`src/rtl/framebuffer_arbiter.sv`:
```
// framebuffer_arbiter: shares one single-port framebuffer RAM between scanout reads and renderer writes
//   Reads have priority; a write is forced after STARVE_LIMIT consecutive denied cycles.
//   Optional write buffer enabled by defining ARB_WRITE_FIFO_EN.
//   Ports: clock/reset; rdReq/rdAddr/rdGnt/rdValid/rdData (scanout);
//          wrReq/wrAddr/wrData/wrRdy/wrLevel (renderer);
//          memEn/memWe/memAddr/memWData/memRData (RAM side).
module framebuffer_arbiter #(
    parameter int ADDR_W       = 16,
    parameter int DATA_W       = 8,
    parameter int FIFO_DEPTH   = 4,
    parameter int STARVE_LIMIT = 8
) (
    input  logic              clock,
    input  logic              reset,
    input  logic              rdReq,
    input  logic [ADDR_W-1:0] rdAddr,
    output logic              rdGnt,
    output logic              rdValid,
    output logic [DATA_W-1:0] rdData,
    input  logic              wrReq,
    input  logic [ADDR_W-1:0] wrAddr,
    input  logic [DATA_W-1:0] wrData,
    output logic              wrRdy,
    output logic [2:0]        wrLevel,
    output logic              memEn,
    output logic              memWe,
    output logic [ADDR_W-1:0] memAddr,
    output logic [DATA_W-1:0] memWData,
    input  logic [DATA_W-1:0] memRData
);
    logic [7:0]        starveCnt;
    logic              wrPend, forceWr, rdWin, wrWin;
    logic [ADDR_W-1:0] headAddr;
    logic [DATA_W-1:0] headData;

`ifdef ARB_WRITE_FIFO_EN
    localparam int PW = $clog2(FIFO_DEPTH);
    logic [ADDR_W-1:0] fifoAddr [FIFO_DEPTH];
    logic [DATA_W-1:0] fifoData [FIFO_DEPTH];
    logic [PW:0]       headPtr, tailPtr, level;
    logic              push;
    // Pointers carry one extra wrap bit so full and empty are distinguishable.
    assign level    = tailPtr - headPtr;
    assign wrPend   = level != '0;
    assign wrRdy    = level != (PW+1)'(FIFO_DEPTH);
    assign push     = wrReq && wrRdy;
    assign wrLevel  = 3'(level);
    assign headAddr = fifoAddr[headPtr[PW-1:0]];
    assign headData = fifoData[headPtr[PW-1:0]];
    always_ff @(posedge clock) begin
        if (reset) begin
            headPtr <= '0;
            tailPtr <= '0;
        end else begin
            if (push) tailPtr <= tailPtr + 1'b1;
            if (wrWin) headPtr <= headPtr + 1'b1;
        end
    end
    always_ff @(posedge clock) begin
        if (push) begin
            fifoAddr[tailPtr[PW-1:0]] <= wrAddr;
            fifoData[tailPtr[PW-1:0]] <= wrData;
        end
    end
`else
    assign wrPend   = wrReq;
    assign wrRdy    = wrWin;
    assign wrLevel  = '0;
    assign headAddr = wrAddr;
    assign headData = wrData;
`endif

    assign forceWr  = wrPend && (starveCnt == 8'(STARVE_LIMIT));
    assign rdWin    = rdReq && !forceWr;
    assign wrWin    = !rdWin && wrPend;
    assign rdGnt    = rdWin;
    assign memEn    = rdWin || wrWin;
    assign memWe    = wrWin;
    assign memAddr  = rdWin ? rdAddr : (wrWin ? headAddr : '0);
    assign memWData = wrWin ? headData : '0;

    // Counter only advances while a write is actually waiting behind a read,
    // so it never exceeds STARVE_LIMIT: at the limit the write wins and clears it.
    always_ff @(posedge clock) begin
        if (reset || !wrPend || wrWin) starveCnt <= '0;
        else if (rdWin) starveCnt <= starveCnt + 8'd1;
    end

    // Read data is captured on the same edge that raises rdValid.
    always_ff @(posedge clock) begin
        if (reset) begin
            rdValid <= 1'b0;
            rdData  <= '0;
        end else begin
            rdValid <= rdGnt;
            if (rdGnt) rdData <= memRData;
        end
    end
endmodule
```
`config.mk`:
```
export PLATFORM = asap7
export DESIGN_NAME = framebuffer_arbiter
export DESIGN_NICKNAME = d
export VERILOG_FILES = /design/src/rtl/framebuffer_arbiter.sv
export SDC_FILE = /design/constraint.sdc
export NUM_CORES = 1
export LEC_CHECK = 0
export ABC_AREA = 1
export BUFFER_PORTS_ARGS = -buffer_cell BUFx4_ASAP7_75t_R
export CORE_MARGIN = 1
export CORE_UTILIZATION = 46
export CORNER = TC
export CTS_BUF_LIST = BUFx8_ASAP7_75t_R
export DETAILED_ROUTE_END_ITERATION = 10
export HOLD_SLACK_MARGIN = 3.0
export PLACE_DENSITY = 0.84
export SYNTH_ARGS = -nofsm -noshare
export SYNTH_HDL_FRONTEND = slang
export SYNTH_SLANG_ARGS = --single-unit
```
`constraint.sdc`:
```
# times in ps, capacitances in fF
create_clock -name clock -period 370 [get_ports clock]
set_clock_uncertainty 15 [all_clocks]
set_input_delay 18.5 -clock clock [delete_from_list [all_inputs] [get_ports clock]]
set_output_delay 18.5 -clock clock [all_outputs]
set_load 5 [all_outputs]
```
* Word-level counts from Yosys, hierarchy flattened
Cells that the tools add are included.
Word-level totals: register bits 17, latch bits 0, bits in writable memories 0, memory bits (read-only) 0, input port bits 52, output and inout bits 40, word-level logic and storage cells 17, memories kept 0
Cells by class: $add $sub $neg 1, multiply operators 0, div/mod/pow operators 0, $lt $le $gt $ge 0, eq/ne operators 1, shifts and indexed selects 0, multiplexer cells 3, bitwise operators 0, reduce and logical (&&, ||, !) cells 9
Operators with widths (count):
- 16-bit two-way mux | 2
- 8-bit by 1-bit adder with 8-bit output (second input constant) | 1
- 8-bit by 4-bit equality test with 1-bit output (second input constant) | 1
- 8-bit two-way mux | 1
- 1-bit logical AND | 3
- 1-bit logical NOT | 3
- 1-bit logical OR | 3

* Depth between registers and ports, before layout
Gate-level depths: netlist of run 1.
word-level depth 8, depth in mapped cells 8, gate-level depth less buffers 6

* Worst setup path after synthesis of run 1
OpenSTA, ideal clock, no wires.
kind register -> output, from register starveCnt[4], to output port wrRdy, arrival 283.0 ps, required time 336.5 ps, setup slack 53.5 ps, stages on the path, launching flop included 8, buffers on the path 2, cells stage by stage DFFHQNx1 -> INVx2 -> OR3x1 -> OAI21x1 -> NAND2x2 -> BUFx6f -> INVx1 -> BUFx2
On the way: cells in the longest elaborated chain, start to end 6
RTL lines:
- from (decl) | line 31 | logic [7:0] starveCnt;
- from (signal assigned) | line 86 | else if (rdWin) starveCnt <= starveCnt + 8'd1;
- 8-bit by 4-bit equality test with 1-bit output | line 73 | assign forceWr = wrPend && (starveCnt == 8'(STARVE_LIMIT));
- 1-bit logical AND | line 73
- 1-bit logical NOT | line 74 | assign rdWin = rdReq && !forceWr;
- 1-bit logical AND | line 74
- 1-bit logical NOT | line 75 | assign wrWin = !rdWin && wrPend;
- 1-bit logical AND | line 75
- to (decl) | line 23 | output logic wrRdy,
No other way between the ends.

* Worst setup path in the final report of run 1
from register starveCnt[4], to output port memWData[1]
On the way: cells in the longest elaborated chain, start to end 7
RTL lines:
- 8-bit by 4-bit equality test with 1-bit output | line 73
- 1-bit logical AND | line 73
- 1-bit logical NOT | line 74
- 1-bit logical AND | line 74
- 1-bit logical NOT | line 75
- 1-bit logical AND | line 75
- 8-bit two-way mux | line 80 | assign memWData = wrWin ? headData : '0;
- to (decl) | line 28 | output logic [DATA_W-1:0] memWData,
No other way between the ends.

==> results of run 1 <==
==> repair_timing <==
item	in CTS	in global routing
hold buffers	10	0
endpoints found under the setup margin	0	14
endpoints found under the hold margin	10	0
setup buffers	0	1
gates resized for setup	0	0
==> layer usage <==
metal  track usage  part of all wire
M2          0.1674              0.34
M3          0.1639              0.45
M4         0.03990              0.13
M5         0.03938             0.080
M6               0                 0
M7               0                 0
==> worst paths after layout <==
path	cells past startpoint	end	start
setup / recovery	6	memWData[1]	starveCnt[4]$_SDFFE_PP0P_
hold / removal	4	rdData[2]$_SDFFE_PP0P_	memRData[2]
setup reg to reg	6	rdData[0]$_SDFFE_PP0P_	starveCnt[4]$_SDFFE_PP0P_
hold reg to reg	3	rdData[3]$_SDFFE_PP0P_	rdData[3]$_SDFFE_PP0P_
==> cells in the mapped netlist <==
master,number,area (µm²)
AND3x1,9,0.7873
AND4x1,2,0.2041
AOI21x1,9,1.050
BUFx2,8,0.5832
BUFx3,2,0.1750
BUFx6f,1,0.1458
DFFHQNx1,17,4.957
INVx1,37,1.618
INVx2,1,0.05832
NAND2x1,34,2.974
NAND2x2,1,0.1458
NAND3x1,2,0.3208
NOR2x1,23,2.012
NOR3x1,1,0.1604
OA21x2,1,0.1021
OAI21x1,27,3.149
OR3x1,1,0.08748
TIELOx1,1,0.04374
XOR2x2,5,0.8019
==> cells by family (layout without fill, tap and decap cells) <==
group	after synthesis	count (layout)	share of synthesized area
buffers and inverters	49	143	0.1332
AOI/OAI and AO/OA	37	37	0.2220
DFF	17	17	0.2558
other	1	3	0.002257
xor gates and xnor gates	5	5	0.04138
and+or+nand+nor	73	73	0.3454
==> power by group through the flow <==
stage                     Combinational [mW]  Sequential (mW)  Clock, mW
final                                 0.0677           0.0574     0.0467
after detailed placement              0.0660           0.0590          0
after global routing                  0.0702           0.0574     0.0491
after CTS                             0.0680           0.0574     0.0472
after global placement                0.0657           0.0590          0
after floorplan                       0.0371           0.0589          0
==> per-stage QoR <==
| step | hold WS, ps | utilization | setup WS [ps] | cells |
|---|---|---|---|---|
| final | 5.802 | 0.7647 | 23.82 | 324 |
| after global routing | 6.932 | 0.7647 | 12.45 | 324 |
| after CTS | 6.741 | 0.7625 | 1.564 | 323 |
| after detailed placement | 26.79 | 0.7296 | 50.32 | 309 |
| after global placement | 26.90 | 0.7296 | 51.70 | 309 |
| after floorplan | 0.9098 | - | 53.46 | 184 |
==> area by class of cell <==
| class | count | area share |
|---|---|---|
| multi-input combinational | 115 | 0.3865 |
| timing repair buffer | 101 | 0.3287 |
| sequential | 17 | 0.1624 |
| inverter | 38 | 0.05495 |
| tap | 46 | 0.04396 |
| clock buffer | 3 | 0.01720 |
| tie | 3 | 0.004300 |
| clock inverter | 1 | 0.001911 |
==> sequential cells by signal, summed over array words and instances (netlist names) <==
register and count:
rdData 8, starveCnt 8, rdValid 1
==> tightest hold or removal path: stages <==
cell    delay, ps
BUFx2          15
BUFx4          24
NOR2x1         11
NOR2x1         10
==> impl_metrics.yaml, run 1 <==
status:
  status: "finished, final reports clean"
timing:
  fmax_mhz: 2889
  slew_violations: 0
  post-route-period-util: 0.9356
  min_period_ps: 346.2
  rsz0062_at_grt: "no"
  hold_viol_final: 0
  setup_viol: 0
  worst_slew_pin_slew_ps: 105.0
  slew_headroom: 0.6718
  fin_setup_tns_ps: 0
drt:
  m3_length_um: 212
  drc: 0
  drt_iter0_drc: 12
  dr_wl_m4_um: 63
  wl_m2_um: 161
  ant_nets: 0
  drt_pass1_iterations: 2
  wl_um: 476
  wl_per_cell_um: 1.469
  viasPerCell: 5.534
  vias: 1793
critical_path:
  reg2reg_slack_ps: 102
  path_cells: "INVx2 > OR3x1 > OAI21x1 > BUFx3 > AND3x1 > BUFx4"
  crit_type: "flip-flop to output pin"
  path_max_fanout: 24
  max_stage_delay_ps: 71
  startpoint_type: "flip-flop"
  cpLargestDelayFamily: "buffers and inverters"
  worst_path_max_delay_cell: "DFFHQNx1"
  path_buf_inv: 3
  cp-end-kind: "output pin"
  cp.arrival_ps: 313
  required_ps: 337
cells_and_area:
  fill_cells: 225
  syn_to_final_growth_pct: 57.49
  num_antenna_cells: 0
  mostFrequentLayoutCells: "BUFx4 (88), INVx1 (37), NAND2x1 (34)"
  layout-drive-gt1-share: 0.4065
  final_area_um2: 30.52
  seqCellArea_um2: 4.957
  nets: 331
  final_common_cell: "BUFx4"
  multi_input_area_um2: 11.80
synth:
  yosysUniqueCellTypes: 19
  syn-cell-area_um2: 19.38
  synth.yosys.seq_area_share: 0.2558
  ys.warnings.count: 1
  synth_area_per_cell_um2: 0.1065
  synth_cells: 182
  synth-seq-cells: 17
clocking:
  cts.htree.levels: 1
  clock_latency_ps: 44
  cts-buffers-inserted: 3
  cts_sinks: 17
  path_clk_slew_ps: 15
  root_buffer: "BUFx8"
  cts_buffer_depth: 2
  cts_tree: "built"
floorplan:
  start_util: 0.4856
  chipWidth_um: 8.490
  fp-row-count: 23
  ios: 92
  die_height_um: 8.490
  fp.coreArea_um2: 39.91
  dieArea_um2: 72.08
place:
  hpwl_um: 393.6
  place.gp.congestion: 0.5106
  numPortBuffers: 88
  dpl_cell_area_um2: 29.12
hold_path:
  hold_class: "input port to flip-flop"
power_and_ir_drop:
  p_int_uw: 116.8
  ir_worst_vdd_mv: 2.418
  p_leak_nw: 27.17
  p_switching_uw: 54.96
  p_sw_frac: 0.3198
  p_comb_frac: 0.394
  power_density_nw_per_um2: 5631
  clockPowerShare: 0.272
  power.total_uw: 171.8
  p_seq_frac: 0.334
grt:
  overflow: 0
  grt_pass1_wl_um: 758
  grt_pass1_vias: 1712
  grt_max_degree: 25
  gr-usage-all-layers: 0.08369
run:
  max_cap_viol_count: 0
(Power assumes the default switching activity.)
==> run 2, diff against run 1 <==
--- a/config.mk
+++ b/config.mk
@@ -5,10 +5,9 @@
 export SDC_FILE = /design/constraint.sdc
 export NUM_CORES = 1
 export LEC_CHECK = 0
-export ABC_AREA = 1
 export BUFFER_PORTS_ARGS = -buffer_cell BUFx4_ASAP7_75t_R
 export CORE_MARGIN = 1
-export CORE_UTILIZATION = 46
+export CORE_UTILIZATION = 43
 export CORNER = TC
 export CTS_BUF_LIST = BUFx8_ASAP7_75t_R
 export DETAILED_ROUTE_END_ITERATION = 10
==> run 2 against run 1 <==
First-iteration DRC count increased by 58%. Setup slack got worse by 8.6 ps. Non-clock buffer count shrank 3. Register-to-register slack worse by 16 ps. Clock-buffer cell count stayed put. Flip-flop and latch count is the same. Total power fell by 1.6%. Area after synthesis shrank 18%. Global-route usage grew 0.95 points. Largest power group unchanged.
==> impl_metrics.yaml, run 2 <==
status:
  status: "finished, final reports clean"
critical_path:
  max_stage_delay_ps: 69
  cp-end-kind: "output pin"
  cpLargestDelayFamily: "simple AND/OR/NAND/NOR gates"
  required_ps: 337
  reg2reg_to: "starveCnt[2]$_SDFFE_PP0P_"
  reg2regPathDepth: 5
  crit_type: "flip-flop to output pin"
  path_max_fanout: 25
  path_cells: "AND4x1 > AND4x2 > BUFx3 > OA211x2 > AO21x2 > BUFx4"
  reg2reg_slack_ps: 86
  startpoint_type: "flip-flop"
  r2r-start: "starveCnt[0]$_SDFFE_PP0P_"
  cp.arrival_ps: 321
  worst_path_max_delay_cell: "DFFHQNx1"
  path_buf_inv: 2
drt:
  drt_pass1_iterations: 2
  m3_length_um: 230
  wl_um: 482
  wl_per_cell_um: 1.812
  wl_m2_um: 155
  dr_wl_m4_um: 39
  drc: 0
  ant_nets: 0
  vias: 1633
  viasPerCell: 6.139
  drt_iter0_drc: 19
power_and_ir_drop:
  p_leak_nw: 26.61
  ir_worst_vdd_mv: 2.023
  power.total_uw: 169.2
  power_density_nw_per_um2: 6417
synth:
  synth_cells: 131
  synthTopCellsByArea: "DFFHQNx1 (31%), OA211x2 (18%), OAI21x1 (6.6%), AND3x2 (5.1%), AO21x2 (5.1%)"
  ys.warnings.count: 1
  syn-cell-area_um2: 15.88
  synth_area_leader_cell: "DFFHQNx1"
  async_flop_share: 0
  synth.yosys.seq_area_share: 0.3122
  synthMostInstantiatedCell: "OA211x2"
  synth-seq-cells: 17
  synth_area_per_cell_um2: 0.1212
  synth_top_area_share: 0.3122
  yosysUniqueCellTypes: 24
  synth_flop_cell: "DFFHQNx1"
  yosys-top-cells-count: "OA211x2 (24), DFFHQNx1 (17), INVx1 (13)"
clocking:
  cts_sinks: 17
  cts_setup_buffers: 0
  root_buffer: "BUFx8"
  path_clk_slew_ps: 15
  cts.htree.levels: 1
  cts-buffers-inserted: 3
  clock_latency_ps: 45
  cts_buffer_depth: 2
  cts_tree: "built"
timing:
  slew_violations: 0
  post-route-period-util: 0.9587
  slew_headroom: 0.6722
  min_period_ps: 354.7
  hold_ws_ps: 12.81
  rsz0062_at_grt: "no"
  hold_viol_final: 0
  fin_setup_tns_ps: 0
  setup_viol: 0
  worst_slew_pin_slew_ps: 104.9
  fmax_mhz: 2819
cells_and_area:
  reg_top3: "rdData: 8 flops, starveCnt: 8 flops, rdValid: 1 flops"
  syn_to_final_growth_pct: 66.02
  final_area_um2: 26.36
  nets: 275
  final_common_cell: "BUFx4"
  layout-drive-gt1-share: 0.6982
  postLayoutCoreUtil: 0.7338
  num_antenna_cells: 0
  mostFrequentLayoutCells: "BUFx4 (88), OA211x2 (24), DFFHQNx1 (17)"
grt:
  grt_max_degree: 29
  gr-usage-all-layers: 0.09321
  grt_pass1_wl_um: 786
  grt_pass1_vias: 1683
  overflow: 0
place:
  place.gp.congestion: 0.5604
  numPortBuffers: 88
  hpwl_um: 393.8
  dpl_cell_area_um2: 25.14
hold_path:
  hold_class: "input port to flip-flop"
  holdPathStages: 3
  worstHoldStart: "reset"
  min_to: "rdValid$_SDFF_PP0_"
floorplan:
  ios: 92
  fp-row-count: 22
  die_height_um: 8.076
  chipWidth_um: 8.076
  dieArea_um2: 65.22
  fp.coreArea_um2: 35.93
  start_util: 0.4420
run:
  max_cap_viol_count: 0
run 2: changes by cell type in the layout (fill, tap and decap cells not counted), sizes merged, moves of 4 or more:
cell	before	now
OAI21	27	9
NAND2	35	4
AND2	0	5
OR2	0	4
NOR2	23	1
AO21	0	16
INV	39	15
OA211	0	24
AND3	9	14
AOI21	9	0
run 2: cell type report:
class / instances / area (µm²)
clock inverter: 1 / 0.08748
tie: 3 / 0.1312
tap: 44 / 1.283
fill: 209 / 9.564
sequential: 17 / 4.957
clock buffer: 3 / 0.5249
timing repair buffer: 98 / 9.739
inverter: 14 / 0.6707
multi-input combinational: 86 / 8.967
run 2: cells by family after synthesis:
family | count (synthesis) | synth area share
XOR/XNOR | 2 | 0.02020
AO/OA/AOI/OAI | 49 | 0.3379
flip-flops | 17 | 0.3122
other | 1 | 0.002755
AND/OR/NAND/NOR | 35 | 0.2048
buffers and inverters | 27 | 0.1221
run 2: worst max path at each step:
| stage | startpoint | to | slack (ps) | depth (start not counted) |
|---|---|---|---|---|
| finish | starveCnt[0]$_SDFFE_PP0P_ | memAddr[11] | 15 | 6 |
| global route | starveCnt[0]$_SDFFE_PP0P_ | memAddr[11] | 8 | 6 |
| CTS | starveCnt[0]$_SDFFE_PP0P_ | memAddr[13] | 8 | 6 |
| detailed placement | starveCnt[0]$_SDFFE_PP0P_ | memAddr[13] | 58 | 6 |
| global placement | starveCnt[0]$_SDFFE_PP0P_ | memAddr[12] | 66 | 6 |
| floorplan | starveCnt[0]$_SDFFE_PP0P_ | wrRdy | 61 | 7 |
run 2: repair_timing:
| item | in CTS | in global routing |
|---|---|---|
| hold buffers | 8 | 0 |
| endpoints found under the setup margin | 0 | 8 |
| endpoints found under the hold margin | 8 | 0 |
| resized for setup | 0 | 1 |
run 2: power by group:
group	total [mW]	leakage [nW]	switching, mW	internal [mW]
sequential	0.0584	3.80	0.00173	0.0566
combinational	0.0622	22.0	0.0278	0.0343
clock	0.0486	0.819	0.0197	0.0289
total	0.169	26.6	0.0493	0.120
run 2: per-stage QoR:
step	setup WS (ps)	cells
final	15.27	266
after global routing	7.589	266
after CTS	8.464	266
after detailed placement	57.53	254
after global placement	65.68	254
after floorplan	60.52	133
run 2: worst reg2reg max path, stage delays in order (launching register included):
cell and delay (ps):
DFFHQNx1 69, AND4x1 38, AND4x2 38, BUFx3 44, NOR2x1 45, AND2x2 34
run 2: metal layers:
layer / vias to the layer above / GRT usage / part of all wire
M1: 641 / - / -
M2: 808 / 0.1712 / 0.32
M3: 123 / 0.2006 / 0.48
M4: 61 / 0.02895 / 0.081
M5: 0 / 0.05354 / 0.12
M6: 0 / 0 / 0
M7: - / 0 / 0
==> run 3, diff against run 2 <==
--- a/config.mk
+++ b/config.mk
@@ -5,14 +5,17 @@
 export SDC_FILE = /design/constraint.sdc
 export NUM_CORES = 1
 export LEC_CHECK = 0
+export ABC_AREA = 0
 export BUFFER_PORTS_ARGS = -buffer_cell BUFx4_ASAP7_75t_R
+export CELL_PAD_IN_SITES_DETAIL_PLACEMENT = 0
+export CELL_PAD_IN_SITES_GLOBAL_PLACEMENT = 1
 export CORE_MARGIN = 1
-export CORE_UTILIZATION = 43
+export CORE_UTILIZATION = 30
 export CORNER = TC
 export CTS_BUF_LIST = BUFx8_ASAP7_75t_R
 export DETAILED_ROUTE_END_ITERATION = 10
 export HOLD_SLACK_MARGIN = 3.0
-export PLACE_DENSITY = 0.84
+export PLACE_DENSITY = 0.83
 export SYNTH_ARGS = -nofsm -noshare
 export SYNTH_HDL_FRONTEND = slang
 export SYNTH_SLANG_ARGS = --single-unit
==> run 3 against run 2 <==
Register-to-register slack hardly changed. Clock-buffer cell count unchanged. Setup slack got worse by 2.1 ps. Critical path depth stayed put. Hold slack improved by 0.35 ps. Cell area rose by 0.66%. Flip-flop and latch count stayed put. Clock power down 4.9%. Sequential share of layout area is 0.12 points lower. Sequential power hardly changed. Cell count up 3.0%. Largest power group unchanged.
==> impl_metrics.yaml, run 3 (synthesis gave the netlist of run 2 again) <==
status:
  status: "finished, final reports clean"
floorplan:
  ios: 92
  chipWidth_um: 9.274
  fp.coreArea_um2: 50.80
  start_util: 0.3126
  dieArea_um2: 86.01
  die_height_um: 9.274
  fp-row-count: 26
place:
  dpl_cell_area_um2: 25.37
  hpwl_um: 372.9
  place.gp.congestion: 0.5434
  numPortBuffers: 88
power_and_ir_drop:
  power.total_uw: 166.2
  ir_worst_vdd_mv: 1.789
  p_leak_nw: 26.51
  power_density_nw_per_um2: 6265
critical_path:
  reg2reg_to: "starveCnt[7]$_SDFFE_PP0P_"
  path_cells: "AND4x1 > AND4x2 > OR2x2 > INVx5 > AO21x2 > BUFx4"
  reg2reg_slack_ps: 86
  required_ps: 337
  reg2regPathDepth: 5
  path_max_fanout: 18
  cp-end-kind: "output pin"
  crit_type: "flip-flop to output pin"
  max_stage_delay_ps: 68
  startpoint_type: "flip-flop"
  worst_path_max_delay_cell: "DFFHQNx1"
  cp.arrival_ps: 323
  r2r-start: "starveCnt[0]$_SDFFE_PP0P_"
cells_and_area:
  num_antenna_cells: 0
  layout-drive-gt1-share: 0.6982
  final_common_cell: "BUFx4"
  postLayoutCoreUtil: 0.5224
  mostFrequentLayoutCells: "BUFx4 (88), OA211x2 (24), DFFHQNx1 (17)"
  fill_cells: 308
  nets: 275
  final_area_um2: 26.54
  syn_to_final_growth_pct: 67.12
  reg_top3: "rdData: 8 flops, starveCnt: 8 flops, rdValid: 1 flops"
clocking:
  path_clk_slew_ps: 14
  cts_resized: 0
  cts_buffer_depth: 2
  cts.htree.levels: 1
  cts_setup_buffers: 0
  cts_tree: "built"
  cts_sinks: 17
  hold_buffers: 8
  root_buffer: "BUFx8"
  clock_latency_ps: 44
  cts-buffers-inserted: 3
drt:
  wl_m2_um: 146
  dr_wl_m4_um: 54
  ant_nets: 0
  wl_um: 455
  drt_pass1_iterations: 3
  vias: 1538
  wl_per_cell_um: 1.661
  drc: 0
  drt_iter0_drc: 25
  m3_length_um: 194
  viasPerCell: 5.613
grt:
  grt_pass1_wl_um: 734
  overflow: 0
  grt_pass1_vias: 1583
  grt_max_degree: 29
  gr-usage-all-layers: 0.06682
timing:
  slew_headroom: 0.7808
  setup_viol: 0
  hold_viol_final: 0
  hold_ws_ps: 13.17
  worst_slew_pin_slew_ps: 70.13
  slew_violations: 0
  rsz0062_at_grt: "no"
  post-route-period-util: 0.9645
  fin_setup_tns_ps: 0
  fmax_mhz: 2802
  min_period_ps: 356.9
hold_path:
  worstHoldStart: "reset"
  holdPathStages: 3
  hold_class: "input port to flip-flop"
  min_to: "rdValid$_SDFF_PP0_"
run:
  max_cap_viol_count: 0
[run 3: cell types whose count changed in the layout (fill, tap and decap cells not counted)]
cell   change
INVx2      +1
INVx4      -1
OR2x2      +1
OR2x4      -1
[run 3: final cells by class]
class	count	area, µm²	share of cell area
repair buffers	98	9.739	0.3670
multi-input cells	86	8.938	0.3368
flip-flops and latches	17	4.957	0.1868
well taps	52	1.516	0.05714
inverters	14	0.6707	0.02527
clock buffers	3	0.5249	0.01978
tie cells	3	0.1312	0.004945
clock inverters	1	0.05832	0.002198
[run 3: worst max path at each step]
stage                     slack, ps                      start          end
after floorplan                  61  starveCnt[0]$_SDFFE_PP0P_        wrRdy
after detailed placement         62  starveCnt[0]$_SDFFE_PP0P_   memAddr[9]
final                            13  starveCnt[0]$_SDFFE_PP0P_   memAddr[9]
after CTS                        13  starveCnt[0]$_SDFFE_PP0P_   memAddr[9]
after global placement           62  starveCnt[0]$_SDFFE_PP0P_  memAddr[11]
after global routing              1  starveCnt[0]$_SDFFE_PP0P_   memAddr[9]
[run 3: power breakdown]
part | leakage [nW] | internal, mW | switching [mW] | total (mW)
clock | 0.767 | 0.0282 | 0.0180 | 0.0462
sequential | 3.80 | 0.0567 | 0.00170 | 0.0584
combinational | 21.9 | 0.0342 | 0.0274 | 0.0616
total | 26.5 | 0.119 | 0.0471 | 0.166
[run 3: through the flow]
step / setup WS [ps] / std cells
global placement: 62.13 / 262
global route: 1.392 / 274
floorplan: 60.52 / 133
detailed placement: 61.59 / 262
CTS: 13.14 / 274
finish: 13.14 / 274
[run 3: critical path: cells and delay by family, from the launching register on]
kind,cells,cell delay (ps)
DFF,1,68
AOI/OAI and AO/OA,1,31
and+or+nand+nor,3,119
buffers and inverters,2,58
[run 3: per-layer routing]
layer,global-route usage,vias to the layer above,share of wire
M7,0,-,0
M6,0,0,0
M5,0.04241,0,0.13
M4,0.04155,66,0.12
M3,0.1205,116,0.43
M2,0.1262,715,0.32
M1,-,641,-
